File: src/rtl/demux_pkg.sv
// Shared constants for the registered 1:6 demultiplexer.
// Slot count, select width, FSM encodings and mode values.
package demux_pkg;
  localparam int NUM_SLOTS = 6;
  localparam int SEL_W = 3;

  localparam logic [1:0] ST_IDLE = 2'd0;
  localparam logic [1:0] ST_FILL = 2'd1;
  localparam logic [1:0] ST_FULL = 2'd2;

  localparam logic MODE_MANUAL = 1'b0;
  localparam logic MODE_AUTO = 1'b1;

  function automatic logic [SEL_W-1:0] ptr_next(
    input logic [SEL_W-1:0] p
  );
    return (p == SEL_W'(NUM_SLOTS - 1)) ? '0 : p + 1'b1;
  endfunction
endpackage

File: src/rtl/demux_slot_reg.sv
// One slot register of the 1:6 demultiplexer.
// Holds its word until the next write or reset.
module demux_slot_reg #(
  parameter int WIDTH = 8
) (
  input  logic             clk,
  input  logic             rst_n,
  input  logic             we,
  input  logic [WIDTH-1:0] d,
  output logic [WIDTH-1:0] q
);
  always_ff @(posedge clk or negedge rst_n) begin
    if (!rst_n) q <= '0;
    else if (we) q <= d;
  end
endmodule

File: src/rtl/demux1ne6_seq.sv
// Registered 1:6 demux with manual/auto slot selection,
// occupancy tracking and full/err/ovr flags.
module demux1ne6_seq
  import demux_pkg::*;
#(
  parameter int WIDTH = 8
) (
  input  logic             clk,
  input  logic             rst_n,
  input  logic [WIDTH-1:0] in_data,
  input  logic             in_valid,
  output logic             in_ready,
  input  logic             mode,
  input  logic [SEL_W-1:0] S,
  input  logic             clear,
  output logic [WIDTH-1:0] out0,
  output logic [WIDTH-1:0] out1,
  output logic [WIDTH-1:0] out2,
  output logic [WIDTH-1:0] out3,
  output logic [WIDTH-1:0] out4,
  output logic [WIDTH-1:0] out5,
  output logic [NUM_SLOTS-1:0] slot_valid,
  output logic             full,
  output logic             err,
  output logic             ovr
);
  logic [SEL_W-1:0]     ptr_q;
  logic [1:0]           state_q, state_d;
  logic [NUM_SLOTS-1:0] valid_q, valid_d;
  logic [NUM_SLOTS-1:0] wr_en;
  logic [WIDTH-1:0]     slot_q [NUM_SLOTS];
  logic [SEL_W-1:0]     tgt;
  logic                 auto_m, xfer, legal;

  assign auto_m = (mode == MODE_AUTO);
  assign full = (state_q == ST_FULL);
  assign in_ready = rst_n && !clear && !(auto_m && full);
  assign xfer = in_valid && in_ready;
  assign tgt = auto_m ? ptr_q : S;
  assign legal = auto_m || (S < SEL_W'(NUM_SLOTS));

  // One-hot write strobe; illegal selects never reach a slot
  assign wr_en = (xfer && legal)
               ? (NUM_SLOTS'(1) << tgt) : '0;
  assign valid_d = valid_q | wr_en;

  always_comb begin
    state_d = ST_IDLE;
    if (clear) state_d = ST_IDLE;
    else if (&valid_d) state_d = ST_FULL;
    else if (|valid_d) state_d = ST_FILL;
  end

  always_ff @(posedge clk or negedge rst_n) begin
    if (!rst_n) begin
      ptr_q   <= '0;
      state_q <= ST_IDLE;
      valid_q <= '0;
      err     <= 1'b0;
      ovr     <= 1'b0;
    end else begin
      state_q <= state_d;
      valid_q <= clear ? '0 : valid_d;
      err <= xfer && !auto_m && !legal;
      ovr <= xfer && (mode == MODE_MANUAL)
          && |(valid_q & wr_en);
      if (clear) ptr_q <= '0;
      else if (xfer && auto_m) ptr_q <= ptr_next(ptr_q);
    end
  end

  for (genvar k = 0; k < NUM_SLOTS; k++) begin : g_slot
    demux_slot_reg #(.WIDTH(WIDTH)) u_reg (
      .clk  (clk),
      .rst_n(rst_n),
      .we   (wr_en[k]),
      .d    (in_data),
      .q    (slot_q[k])
    );
  end

  assign slot_valid = valid_q;
  assign out0 = slot_q[0];
  assign out1 = slot_q[1];
  assign out2 = slot_q[2];
  assign out3 = slot_q[3];
  assign out4 = slot_q[4];
  assign out5 = slot_q[5];
endmodule

File: config.mk
export PLATFORM = asap7
export DESIGN_NAME = demux1ne6_seq
export DESIGN_NICKNAME = d
export VERILOG_FILES = /design/src/rtl/demux_pkg.sv /design/src/rtl/demux_slot_reg.sv /design/src/rtl/demux1ne6_seq.sv
export SDC_FILE = /design/constraint.sdc
export NUM_CORES = 1
export LEC_CHECK = 0
export ABC_AREA = 1
export BUFFER_PORTS_ARGS = -buffer_cell BUFx2_ASAP7_75t_R
export CAP_MARGIN = 10
export CORE_MARGIN = 3
export CORE_UTILIZATION = 35
export CORNER = BC
export CTS_BUF_LIST = BUFx16f_ASAP7_75t_R
export DETAILED_ROUTE_END_ITERATION = 7
export MAX_ROUTING_LAYER = M5
export PLACE_DENSITY = 0.57
export SYNTH_ARGS = -nofsm -noshare
export SYNTH_HDL_FRONTEND = slang
export SYNTH_SLANG_ARGS = --single-unit
File: constraint.sdc
# times in ps, capacitances in fF
create_clock -name clk -period 630 [get_ports clk]
set_clock_uncertainty 20 [all_clocks]
set_input_delay 126 -clock clk [delete_from_list [all_inputs] [get_ports clk]]
set_output_delay 126 -clock clk [all_outputs]
set_load 10 [all_outputs]
==> reports/qor.csv, run 1 <==
stage,metric,value,unit
worst_setup_path,crit_path_frequent_cell,BUFx2,
worst_setup_path,r2r_cells,8,
timing,finalSetupViolCount,0,
timing,final-hold-violation-count,0,
floorplanning,initial_core_util,0.367,
floorplanning,core_area,121,µm²
worst_setup_path,crit_type,in2out,
routing,wire_per_inst,1.95,µm
floorplanning,rows,40,
logic_synthesis,ys_types,25,
logic_synthesis,synth_area_leaders,"DFFASRHQNx1, NOR2x1, AO21x1, INVx1, NAND2x2",
routing,finalWirelength,1050,µm
layout,regArea,23.1,µm²
logic_synthesis,synth_area,44.3,µm²
layout,nNetsFinal,468,
timing,tns,0,ps
layout,fill_cells,652,
cts,clock-root-buffer,BUFx16f,
logic_synthesis,syn-instance-count,315,
logic_synthesis,synth_warnings,1,
worst_setup_path,slowest_delay,26,ps
routing,drc,0,
cts,cts_htree_levels,3,
layout,layout-drive-gt1-share,0.243,
timing,fmax,2720,MHz
hold_path,hold_start,g_slot[4].u_reg.q[6],
worst_setup_path,end_kind,output pin,
routing,drt_iter0_drc,95,
placement,dp_cells,521,
global_routing,grt_max_degree,62,
hold_path,hold_path_depth,2,
worst_setup_path,cp.arrival,222,ps
pwr,p_leak,24.9,nW
global_routing,grt_overflow,0,
timing,fin_crit_sh,0.584,
placement,numPortBuffers,73,
logic_synthesis,ys_async_sr_fraction,1.00,
logic_synthesis,synth.avg_cell_area,0.141,µm²
routing,dr_total_vias,2944,
floorplanning,die-width,17.2,µm
cts,ctsHoldBuffers,0,
worst_setup_path,crit_slowest_cell,BUFx2,
layout,area_delta_synth_final,28.3,%
logic_synthesis,synthFlopType,DFFASRHQNx1,
global_routing,grt_pass1_vias,2730,
cts,cts.sinks,61,
cts,cts_buffers,9,
placement,place_congestion,0.593,
placement,dp_hpwl,820,µm
pwr,p_per_area,11800,nW/µm²
worst_setup_path,start_kind,input port,
timing,relSlewSlack,0.540,
logic_synthesis,yosysTopAreaCellShare,0.522,
worst_setup_path,r2r_slack,382,ps
cts,clock_path_buffers,2,
pwr,ir_worst_vdd,4.45,mV
global_routing,grt_pass1_wl,1580,µm
global_routing,grt_util_all_layers,0.0563,
cts,insertion_delay,36,ps
timing,layout_min_cycle_time,368,ps
worst_setup_path,r2r-end,ovr,
worst_setup_path,r2r_start,state_q[1],
floorplanning,die_area,297,µm²
routing,final_antenna_net_count,0,
hold_path,hold_class,reg2reg,
logic_synthesis,yosysTopAreaCell,DFFASRHQNx1,
logic_synthesis,yosys-top-cells-count,"INVx1, NOR2x1, DFFASRHQNx1",
timing,slew_violations,0,
logic_synthesis,synth.most_common_cell,INVx1,
layout,instances_no_fill,537,
cts,clk_pin_slew_worst_paths,8,ps
hold_path,min_to,g_slot[4].u_reg.q[6],
logic_synthesis,ys_seq_area_frac,0.522,
routing,via_per_inst,5.48,
layout,multi_input_area,16.3,µm²
floorplanning,die_h,17.2,µm
floorplanning,pin_count,74,
logic_synthesis,ys_ff_latch,61,
cts,cts_tree,built,
routing,dr.pass1.iters,4,
worst_setup_path,critPathRequiredTime,484,ps
run_status,status,finished clean,
cts,cts_setup_buffers,0,
worst_setup_path,cp_cell_sequence,BUFx2 > NOR2x1 > OAI21x1 > INVx1 > BUFx2,
layout,antennaDiodeCount,0,
timing,rsz0062_at_grt,no,
timing,tightest_slew,147,ps
cts,post_cts_resized,0,
worst_setup_path,crit_path_max_fanout,10,
job,drv_cap,0,
## layout by cell type (no fill, tap or decap), drive strengths merged
master	n
AND2	4
OAI21	4
OAI22	2
DFFASRHQN	61
AND3	9
AOI21	7
AO21	48
BUF	83
NOR3	3
OA22	1
XOR2	1
NAND3	3
INV	87
NAND2	15
TIEHI	61
NOR2	66
OA21	2
## state kept, by name, summed over array words and instances, names as in the netlist
name and flops:
state_q 2, slot_valid 6, ovr 1, ptr_q 3
err 1, g_slot.u_reg.q 48
## per-layer routing
layer	wire [µm]	track usage	part of all wire	vias up
M4	110	0.0239	0.11	69
M3	472	0.0797	0.45	142
M1	-	-	-	1153
M6	0	-	0	0
M5	73	0.0224	0.070	0
M2	391	0.0869	0.37	1580
M7	0	-	0	-
## layout make-up
type,count,area share
sequential,61,0.407
multi-input combinational,165,0.287
timing repair buffer,74,0.0953
inverter,80,0.0639
clock buffer,9,0.0508
tie,61,0.0470
tap,80,0.0411
clock inverter,7,0.00745
## per-stage QoR
stage          setup WS (ps)  hold slack (ps)  utilization  power (mW)  instance area [µm²]
6_report                 262             27.8        0.470       0.669                 56.8
5_1_grt                  257             29.3        0.470       0.691                 56.8
4_1_cts                  260             28.2        0.470       0.676                 56.8
3_5_place_dp             260             27.6        0.443       0.472                 53.5
3_3_place_gp             261             27.7        0.443       0.472                 53.5
2_1_floorplan            280             28.7            -       0.409                 46.9
## critical path: cells and delay by family
kind                   cells  cell delay (ps)
buffers and inverters      3               60
AO/OA/AOI/OAI              1               18
AND/OR/NAND/NOR            1               14
## report_power, final
part | total (mW) | switching, mW | internal, mW | leakage, nW
Clock | 0.203 | 0.0698 | 0.133 | 3.18
Combinational | 0.281 | 0.208 | 0.0733 | 15.2
Sequential | 0.185 | 0.0125 | 0.172 | 6.55
## worst max path at each step
stage / start / to / depth (start not counted)
finish: clear / in_ready / 5
global route: clear / in_ready / 5
CTS: clear / in_ready / 5
detailed placement: clear / in_ready / 5
global placement: clear / in_ready / 5
floorplan: clear / in_ready / 4
## cells by family after synthesis
kind of cell | Yosys count | synth area share
flops | 61 | 0.522
buf+inv | 88 | 0.108
xor+xnor | 1 | 0.00362
other cells | 1 | 0.000988
compound gates | 64 | 0.138
simple gates | 100 | 0.226
Note: power is estimated with default switching activity, not from simulation.
==> run 2: changes to the inputs <==
clock period = 370 ps   (was 630 ps; I/O delays follow)
==> reports/qor.csv, run 2 (synthesis gave the netlist of run 1 again) <==
stage,metric,value,unit,change
run_status,status,finished clean,,
layout,fin_area,56.8,µm²,about the same
layout,largest_reg_flops,48,,unchanged
hold_path,hold_class,reg2reg,,
hold_path,min_to,g_slot[4].u_reg.q[6],,
routing,wl_m3,464,µm,-1.7%
routing,drc,0,,unchanged
cts,cts_setup_buffers,0,,unchanged
cts,cts.sinks,61,,unchanged
job,drv_cap,0,,unchanged
routing,dr.pass1.iters,4,,unchanged
cts,clk_pin_slew_worst_paths,8,ps,about the same
worst_setup_path,r2r_slack,124,ps,-257 ps
worst_setup_path,start_kind,input port,,
placement,place_congestion,0.607,,+2.3%
cts,clock-root-buffer,BUFx16f,,
timing,relSlewSlack,0.550,,+0.0102
hold_path,hold_path_depth,2,,unchanged
timing,fmax,3730,MHz,
routing,wl_m2,411,µm,+5.1%
layout,layout-drive-gt1-share,0.245,,+0.00219
worst_setup_path,crit_path_frequent_cell,NAND2x2,,
timing,tns,0,ps,unchanged
worst_setup_path,cp.arrival,267,ps,+45 ps
worst_setup_path,cp_top_family,simple AND/OR/NAND/NOR gates,,
timing,final-hold-violation-count,0,,unchanged
worst_setup_path,r2r_cells,8,,unchanged
global_routing,grt_overflow,0,,unchanged
timing,fin_crit_sh,0.724,,
worst_setup_path,crit_slowest_cell,NOR3x2,,
cts,clock_path_buffers,2,,unchanged
floorplanning,die_area,297,µm²,unchanged
timing,rsz0062_at_grt,no,,
placement,dp_hpwl,836,µm,+2.0%
worst_setup_path,end_kind,register,,
hold_path,hold_start,g_slot[4].u_reg.q[6],,
worst_setup_path,critPathRequiredTime,369,ps,-115 ps
timing,layout_min_cycle_time,268,ps,
routing,drt_iter0_drc,120,,+26%
cts,post_cts_resized,0,,unchanged
routing,wire_per_inst,1.96,µm,+0.67%
timing,finalSetupViolCount,0,,unchanged
worst_setup_path,r2r_start,state_q[1],,
floorplanning,pin_count,74,,unchanged
floorplanning,die-width,17.2,µm,unchanged
layout,nNetsFinal,468,,unchanged
pwr,p_per_area,20100,nW/µm²,+70%
placement,placed_area,53.5,µm²,unchanged
routing,final_antenna_net_count,0,,unchanged
cts,ctsHoldBuffers,0,,unchanged
routing,m4WireLength,106,µm,-3.6%
layout,largest-register,g_slot.u_reg.q,,
cts,cts_tree,built,,
layout,final_cell_mix,"INVx1, BUFx2, NOR2x1, DFFASRHQNx1, TIEHIx1",,
pwr,finalPower,1.14,mW,+70%
worst_setup_path,cp_cell_sequence,BUFx2 > INVx8 > NAND2x2 > NOR2x2 > NOR3x2 > NAND2x2 > OAI22x1 > NOR2x1 > AOI21x1,,
layout,mostFrequentLayoutCell,INVx1,,
worst_setup_path,cp_num_buf_inv,2,,-1
pwr,ir_worst_vdd,8.64,mV,+94%
floorplanning,core_area,121,µm²,unchanged
cts,cts_htree_levels,3,,unchanged
worst_setup_path,r2r-end,ovr,,
worst_setup_path,crit_path_max_fanout,19,,+9
global_routing,grt_util_all_layers,0.0565,,+0.000206
global_routing,grt_pass1_wl,1590,µm,+0.51%
routing,dr_total_vias,2994,,+1.7%
pwr,p_leak,25.0,nW,+0.13%
layout,area_delta_synth_final,28.3,%,about the same
floorplanning,initial_core_util,0.367,,unchanged
routing,top_layer,M5,,
timing,tightest_slew,144,ps,-3.25 ps
routing,finalWirelength,1050,µm,+0.67%
routing,via_per_inst,5.58,,+1.7%
layout,antennaDiodeCount,0,,unchanged
timing,whs,27.7,ps,-0.0717 ps
placement,numPortBuffers,73,,unchanged
floorplanning,rows,40,,unchanged
floorplanning,die_h,17.2,µm,unchanged
cts,insertion_delay,36,ps,about the same
global_routing,grt_pass1_vias,2697,,-1.2%
worst_setup_path,slowest_delay,41,ps,+15 ps
worst_setup_path,crit_type,in2reg,,
cts,cts_buffers,9,,unchanged
timing,slew_violations,0,,unchanged
global_routing,grt_max_degree,62,,unchanged
[run 2: cell count changes in the layout (fill, tap and decap cells not counted)]
cell	delta
INVx1	-1
INVx2	+1
INVx3	-1
INVx4	+1
[run 2: layout make-up]
| class | count | area [µm²] |
|---|---|---|
| multi-input combinational | 165 | 16.3 |
| tap | 80 | 2.33 |
| sequential | 61 | 23.1 |
| inverter | 80 | 3.63 |
| timing repair buffer | 74 | 5.41 |
| tie | 61 | 2.67 |
| clock buffer | 9 | 2.89 |
| clock inverter | 7 | 0.452 |
| fill | 688 | 63.9 |
[run 2: tightest hold or removal path: stages (launching register included)]
cell,delay [ps]
DFFASRHQNx1,37
INVx1,7
AO21x1,15
[run 2: worst max path at each step]
stage,start,end,depth (start not counted)
2_1_floorplan,clear,state_q[0],10
3_3_place_gp,mode,ovr,9
3_5_place_dp,mode,ovr,9
4_1_cts,mode,ovr,9
5_1_grt,mode,ovr,9
6_report,mode,ovr,9
[run 2: power breakdown]
part | internal (mW) | switching (mW) | total, mW
logic | 0.125 | 0.354 | 0.479
registers | 0.293 | 0.0211 | 0.315
clock network | 0.227 | 0.120 | 0.347
[run 2: metrics by stage]
step	setup WS (ps)	cells	util
2_1_floorplan	105	375	-
3_3_place_gp	70.5	521	0.443
3_5_place_dp	67.0	521	0.443
4_1_cts	104	537	0.471
5_1_grt	95.4	537	0.471
6_report	102	537	0.471
[run 2: metal layers]
layer  GRT usage  vias to the layer above
M1             -                     1153
M2        0.0914                     1628
M3        0.0768                      155
M4        0.0255                       58
M5        0.0204                        0
M6             -                        0
M7             -                        -
==> run 3: changes to the inputs <==
ABC_AREA = 0   (was 1)
clock period = 270 ps   (was 370 ps; I/O delays follow)
==> reports/qor.csv, run 3 <==
stage,metric,value,unit,change
hold_path,min_to,state_q[0],,
cts,clock-root-buffer,BUFx16f,,
cts,ctsHoldBuffers,0,,unchanged
cts,clk_pin_slew_worst_paths,7,ps,about the same
layout,largest_reg_flops,48,,unchanged
timing,fmax,4320,MHz,
pwr,p_int,0.720,mW,+12%
global_routing,grt_pass1_wl,1680,µm,+6.0%
logic_synthesis,ys_seq_area_frac,0.540,,+0.0180
logic_synthesis,synth.most_common_cell,INVx1,,
routing,dr_total_vias,3242,,+8.3%
pwr,comb_power_share,0.323,,-0.097
timing,layout_min_cycle_time,232,ps,
layout,layout-drive-gt1-share,0.304,,+0.0592
logic_synthesis,yosysTopAreaCell,DFFASRHQNx1,,
cts,cts_htree_levels,3,,unchanged
routing,via_per_inst,6.15,,+10%
logic_synthesis,yosys-top-cells-count,"INVx1, DFFASRHQNx1, AO21x1",,
routing,wire_per_inst,2.18,µm,+11%
worst_setup_path,r2r_start,ptr_q[0],,
logic_synthesis,synth_area,42.8,µm²,-3.3%
layout,regArea,23.1,µm²,unchanged
layout,largest-register,g_slot.u_reg.q,,
layout,antennaDiodeCount,0,,unchanged
routing,finalWirelength,1150,µm,+9.2%
worst_setup_path,critPathRequiredTime,196,ps,-173 ps
layout,fill_cells,652,,-5.2%
placement,numPortBuffers,73,,unchanged
routing,final_antenna_net_count,0,,unchanged
cts,post_cts_resized,0,,unchanged
routing,wl_m3,529,µm,+14%
logic_synthesis,yosysTopAreaCellShare,0.540,,+0.0180
logic_synthesis,ys_ff_latch,61,,unchanged
layout,final_core_utilization,0.469,,-0.00190
floorplanning,die_h,17.1,µm,-1.1%
worst_setup_path,start_kind,register,,
placement,dp_hpwl,885,µm,+5.9%
timing,relSlewSlack,0.543,,-0.00721
floorplanning,pin_count,74,,unchanged
pwr,swShare,0.378,,-0.0565
timing,rsz0062_at_grt,no,,
global_routing,grt_pass1_vias,2917,,+8.2%
pwr,pwr-share-seq,0.279,,+0.003
layout,mostFrequentLayoutCell,BUFx2,,
worst_setup_path,cp_cell_sequence,INVx1 > OR3x2 > AND3x1 > BUFx2,,
timing,setup_ws,38.5,ps,-63.7 ps
hold_path,hold_path_depth,2,,unchanged
timing,tns,0,ps,unchanged
logic_synthesis,ys_async_sr_fraction,1.00,,unchanged
worst_setup_path,crit_slowest_cell,DFFASRHQNx1,,
routing,drt_iter0_drc,80,,-33%
routing,top_layer,M5,,
timing,slew_violations,0,,unchanged
cts,cts_buffers,9,,unchanged
worst_setup_path,crit_type,reg2out,,
worst_setup_path,r2r_cells,6,,-2
worst_setup_path,slowest_delay,38,ps,-3 ps
routing,wl_m2,425,µm,+3.4%
worst_setup_path,r2r_slack,44,ps,-80 ps
timing,tightest_slew,146,ps,+2.31 ps
hold_path,hold_start,clear,,
logic_synthesis,ys_types,29,,+16%
run_status,status,finished clean,,
pwr,ir_worst_vdd,12.0,mV,+39%
timing,fin_crit_sh,0.858,,
layout,nNetsFinal,459,,-1.9%
global_routing,grt_max_degree,62,,unchanged
timing,finalSetupViolCount,0,,unchanged
cts,insertion_delay,38,ps,about the same
floorplanning,die_area,291,µm²,-2.2%
routing,drc,0,,unchanged
logic_synthesis,syn-instance-count,302,,-4.1%
pwr,power_frac_clock,0.397,,+0.093
floorplanning,initial_core_util,0.360,,-0.00699
floorplanning,core_area,119,µm²,-1.4%
worst_setup_path,crit_path_max_fanout,5,,-14
hold_path,hold_class,in2reg,,
pwr,p_per_area,20800,nW/µm²,+3.4%
layout,multi_input_area,15.3,µm²,-6.1%
placement,pre_cts_ws,17.5,ps,-49.5 ps
worst_setup_path,r2r-end,g_slot[1].u_reg.q[6],,
routing,dr.pass1.iters,3,,-1
layout,area_delta_synth_final,30.3,%,
cts,cts_setup_buffers,0,,unchanged
cts,cts_tree,built,,
global_routing,grt_util_all_layers,0.0614,,+0.00493
layout,final_cell_mix,"BUFx2, INVx1, DFFASRHQNx1, TIEHIx1, AO21x1",,
pwr,p_leak,27.1,nW,+8.6%
timing,final-hold-violation-count,0,,unchanged
cts,cts.sinks,61,,unchanged
pwr,p_switching,0.437,mW,-12%
floorplanning,rows,40,,unchanged
logic_synthesis,synth.avg_cell_area,0.142,µm²,+0.83%
routing,m4WireLength,135,µm,+27%
global_routing,grt_overflow,0,,unchanged
logic_synthesis,synth_warnings,1,,unchanged
placement,place_congestion,0.573,,-5.6%
worst_setup_path,end_kind,output pin,,
worst_setup_path,cp.arrival,158,ps,-110 ps
floorplanning,die-width,17.1,µm,-1.1%
cts,clock_path_buffers,2,,unchanged
logic_synthesis,synth_area_leaders,"DFFASRHQNx1, AO21x1, AND3x1, INVx1, AND2x2",,
logic_synthesis,synthFlopType,DFFASRHQNx1,,
job,drv_cap,0,,unchanged
## run 3: cell count changes after synthesis, moves of 4 or more
| cell | delta |
|---|---|
| NOR2x2 | -4 |
| OA21x2 | +8 |
| NAND2x2 | -5 |
| AOI21x1 | -7 |
| AND2x2 | +12 |
| AND3x1 | +36 |
| AO21x1 | +9 |
| BUFx6f | +4 |
| BUFx2 | +7 |
| INVx1 | -15 |
| OAI21x1 | -4 |
| NOR2x1 | -61 |
## run 3: power by group through the flow
stage	Sequential, mW	Combinational (mW)	Clock, mW
2_1_floorplan	0.326	0.288	0
3_3_place_gp	0.327	0.378	0
3_5_place_dp	0.327	0.378	0
4_1_cts	0.324	0.379	0.463
5_1_grt	0.325	0.389	0.474
6_report	0.323	0.374	0.460
## run 3: cell families after synthesis
kind of cell	synth area share
XOR/XNOR	0.00375
AND/OR/NAND/NOR	0.189
AO/OA/AOI/OAI	0.165
buffers and inverters	0.101
other	0.00102
flip-flops	0.540
## run 3: worst max-delay path: cells and delay by family (launching register included)
family	cells	cell delay, ps
and+or+nand+nor	2	46
DFF	1	38
buffers and inverters	2	35
## run 3: layout make-up
type                       count  area share
clock buffer                   9      0.0518
clock inverter                 6     0.00549
sequential                    61       0.415
timing repair buffer          84       0.113
multi-input combinational    162       0.275
inverter                      64      0.0510
tap                           80      0.0418
tie                           61      0.0479
## run 3: stage by stage
step	instance area (µm²)	hold slack [ps]	power, mW	instances
after detailed placement	52.6	27.7	0.706	512
after floorplan	45.4	17.1	0.613	362
after CTS	55.8	5.26	1.17	527
final	55.8	5.81	1.16	527
after global routing	55.8	6.72	1.19	527
after global placement	52.6	27.6	0.704	512
## run 3: how the worst max path moves through the flow
| stage | cells after the start | endpoint | from | slack [ps] |
|---|---|---|---|---|
| after floorplan | 7 | state_q[1] | clear | 42 |
| after global placement | 7 | g_slot[4].u_reg.q[2] | mode | 20 |
| after detailed placement | 7 | g_slot[4].u_reg.q[4] | mode | 17 |
| after CTS | 4 | in_ready | state_q[0] | 38 |
| after global routing | 4 | in_ready | state_q[0] | 35 |
| final | 4 | in_ready | state_q[0] | 38 |
## run 3: layer usage
| metal | GRT usage | up-vias |
|---|---|---|
| M1 | - | 1202 |
| M2 | 0.0998 | 1787 |
| M3 | 0.0891 | 203 |
| M4 | 0.0250 | 50 |
| M5 | 0.0171 | 0 |
| M6 | - | 0 |
| M7 | - | - |
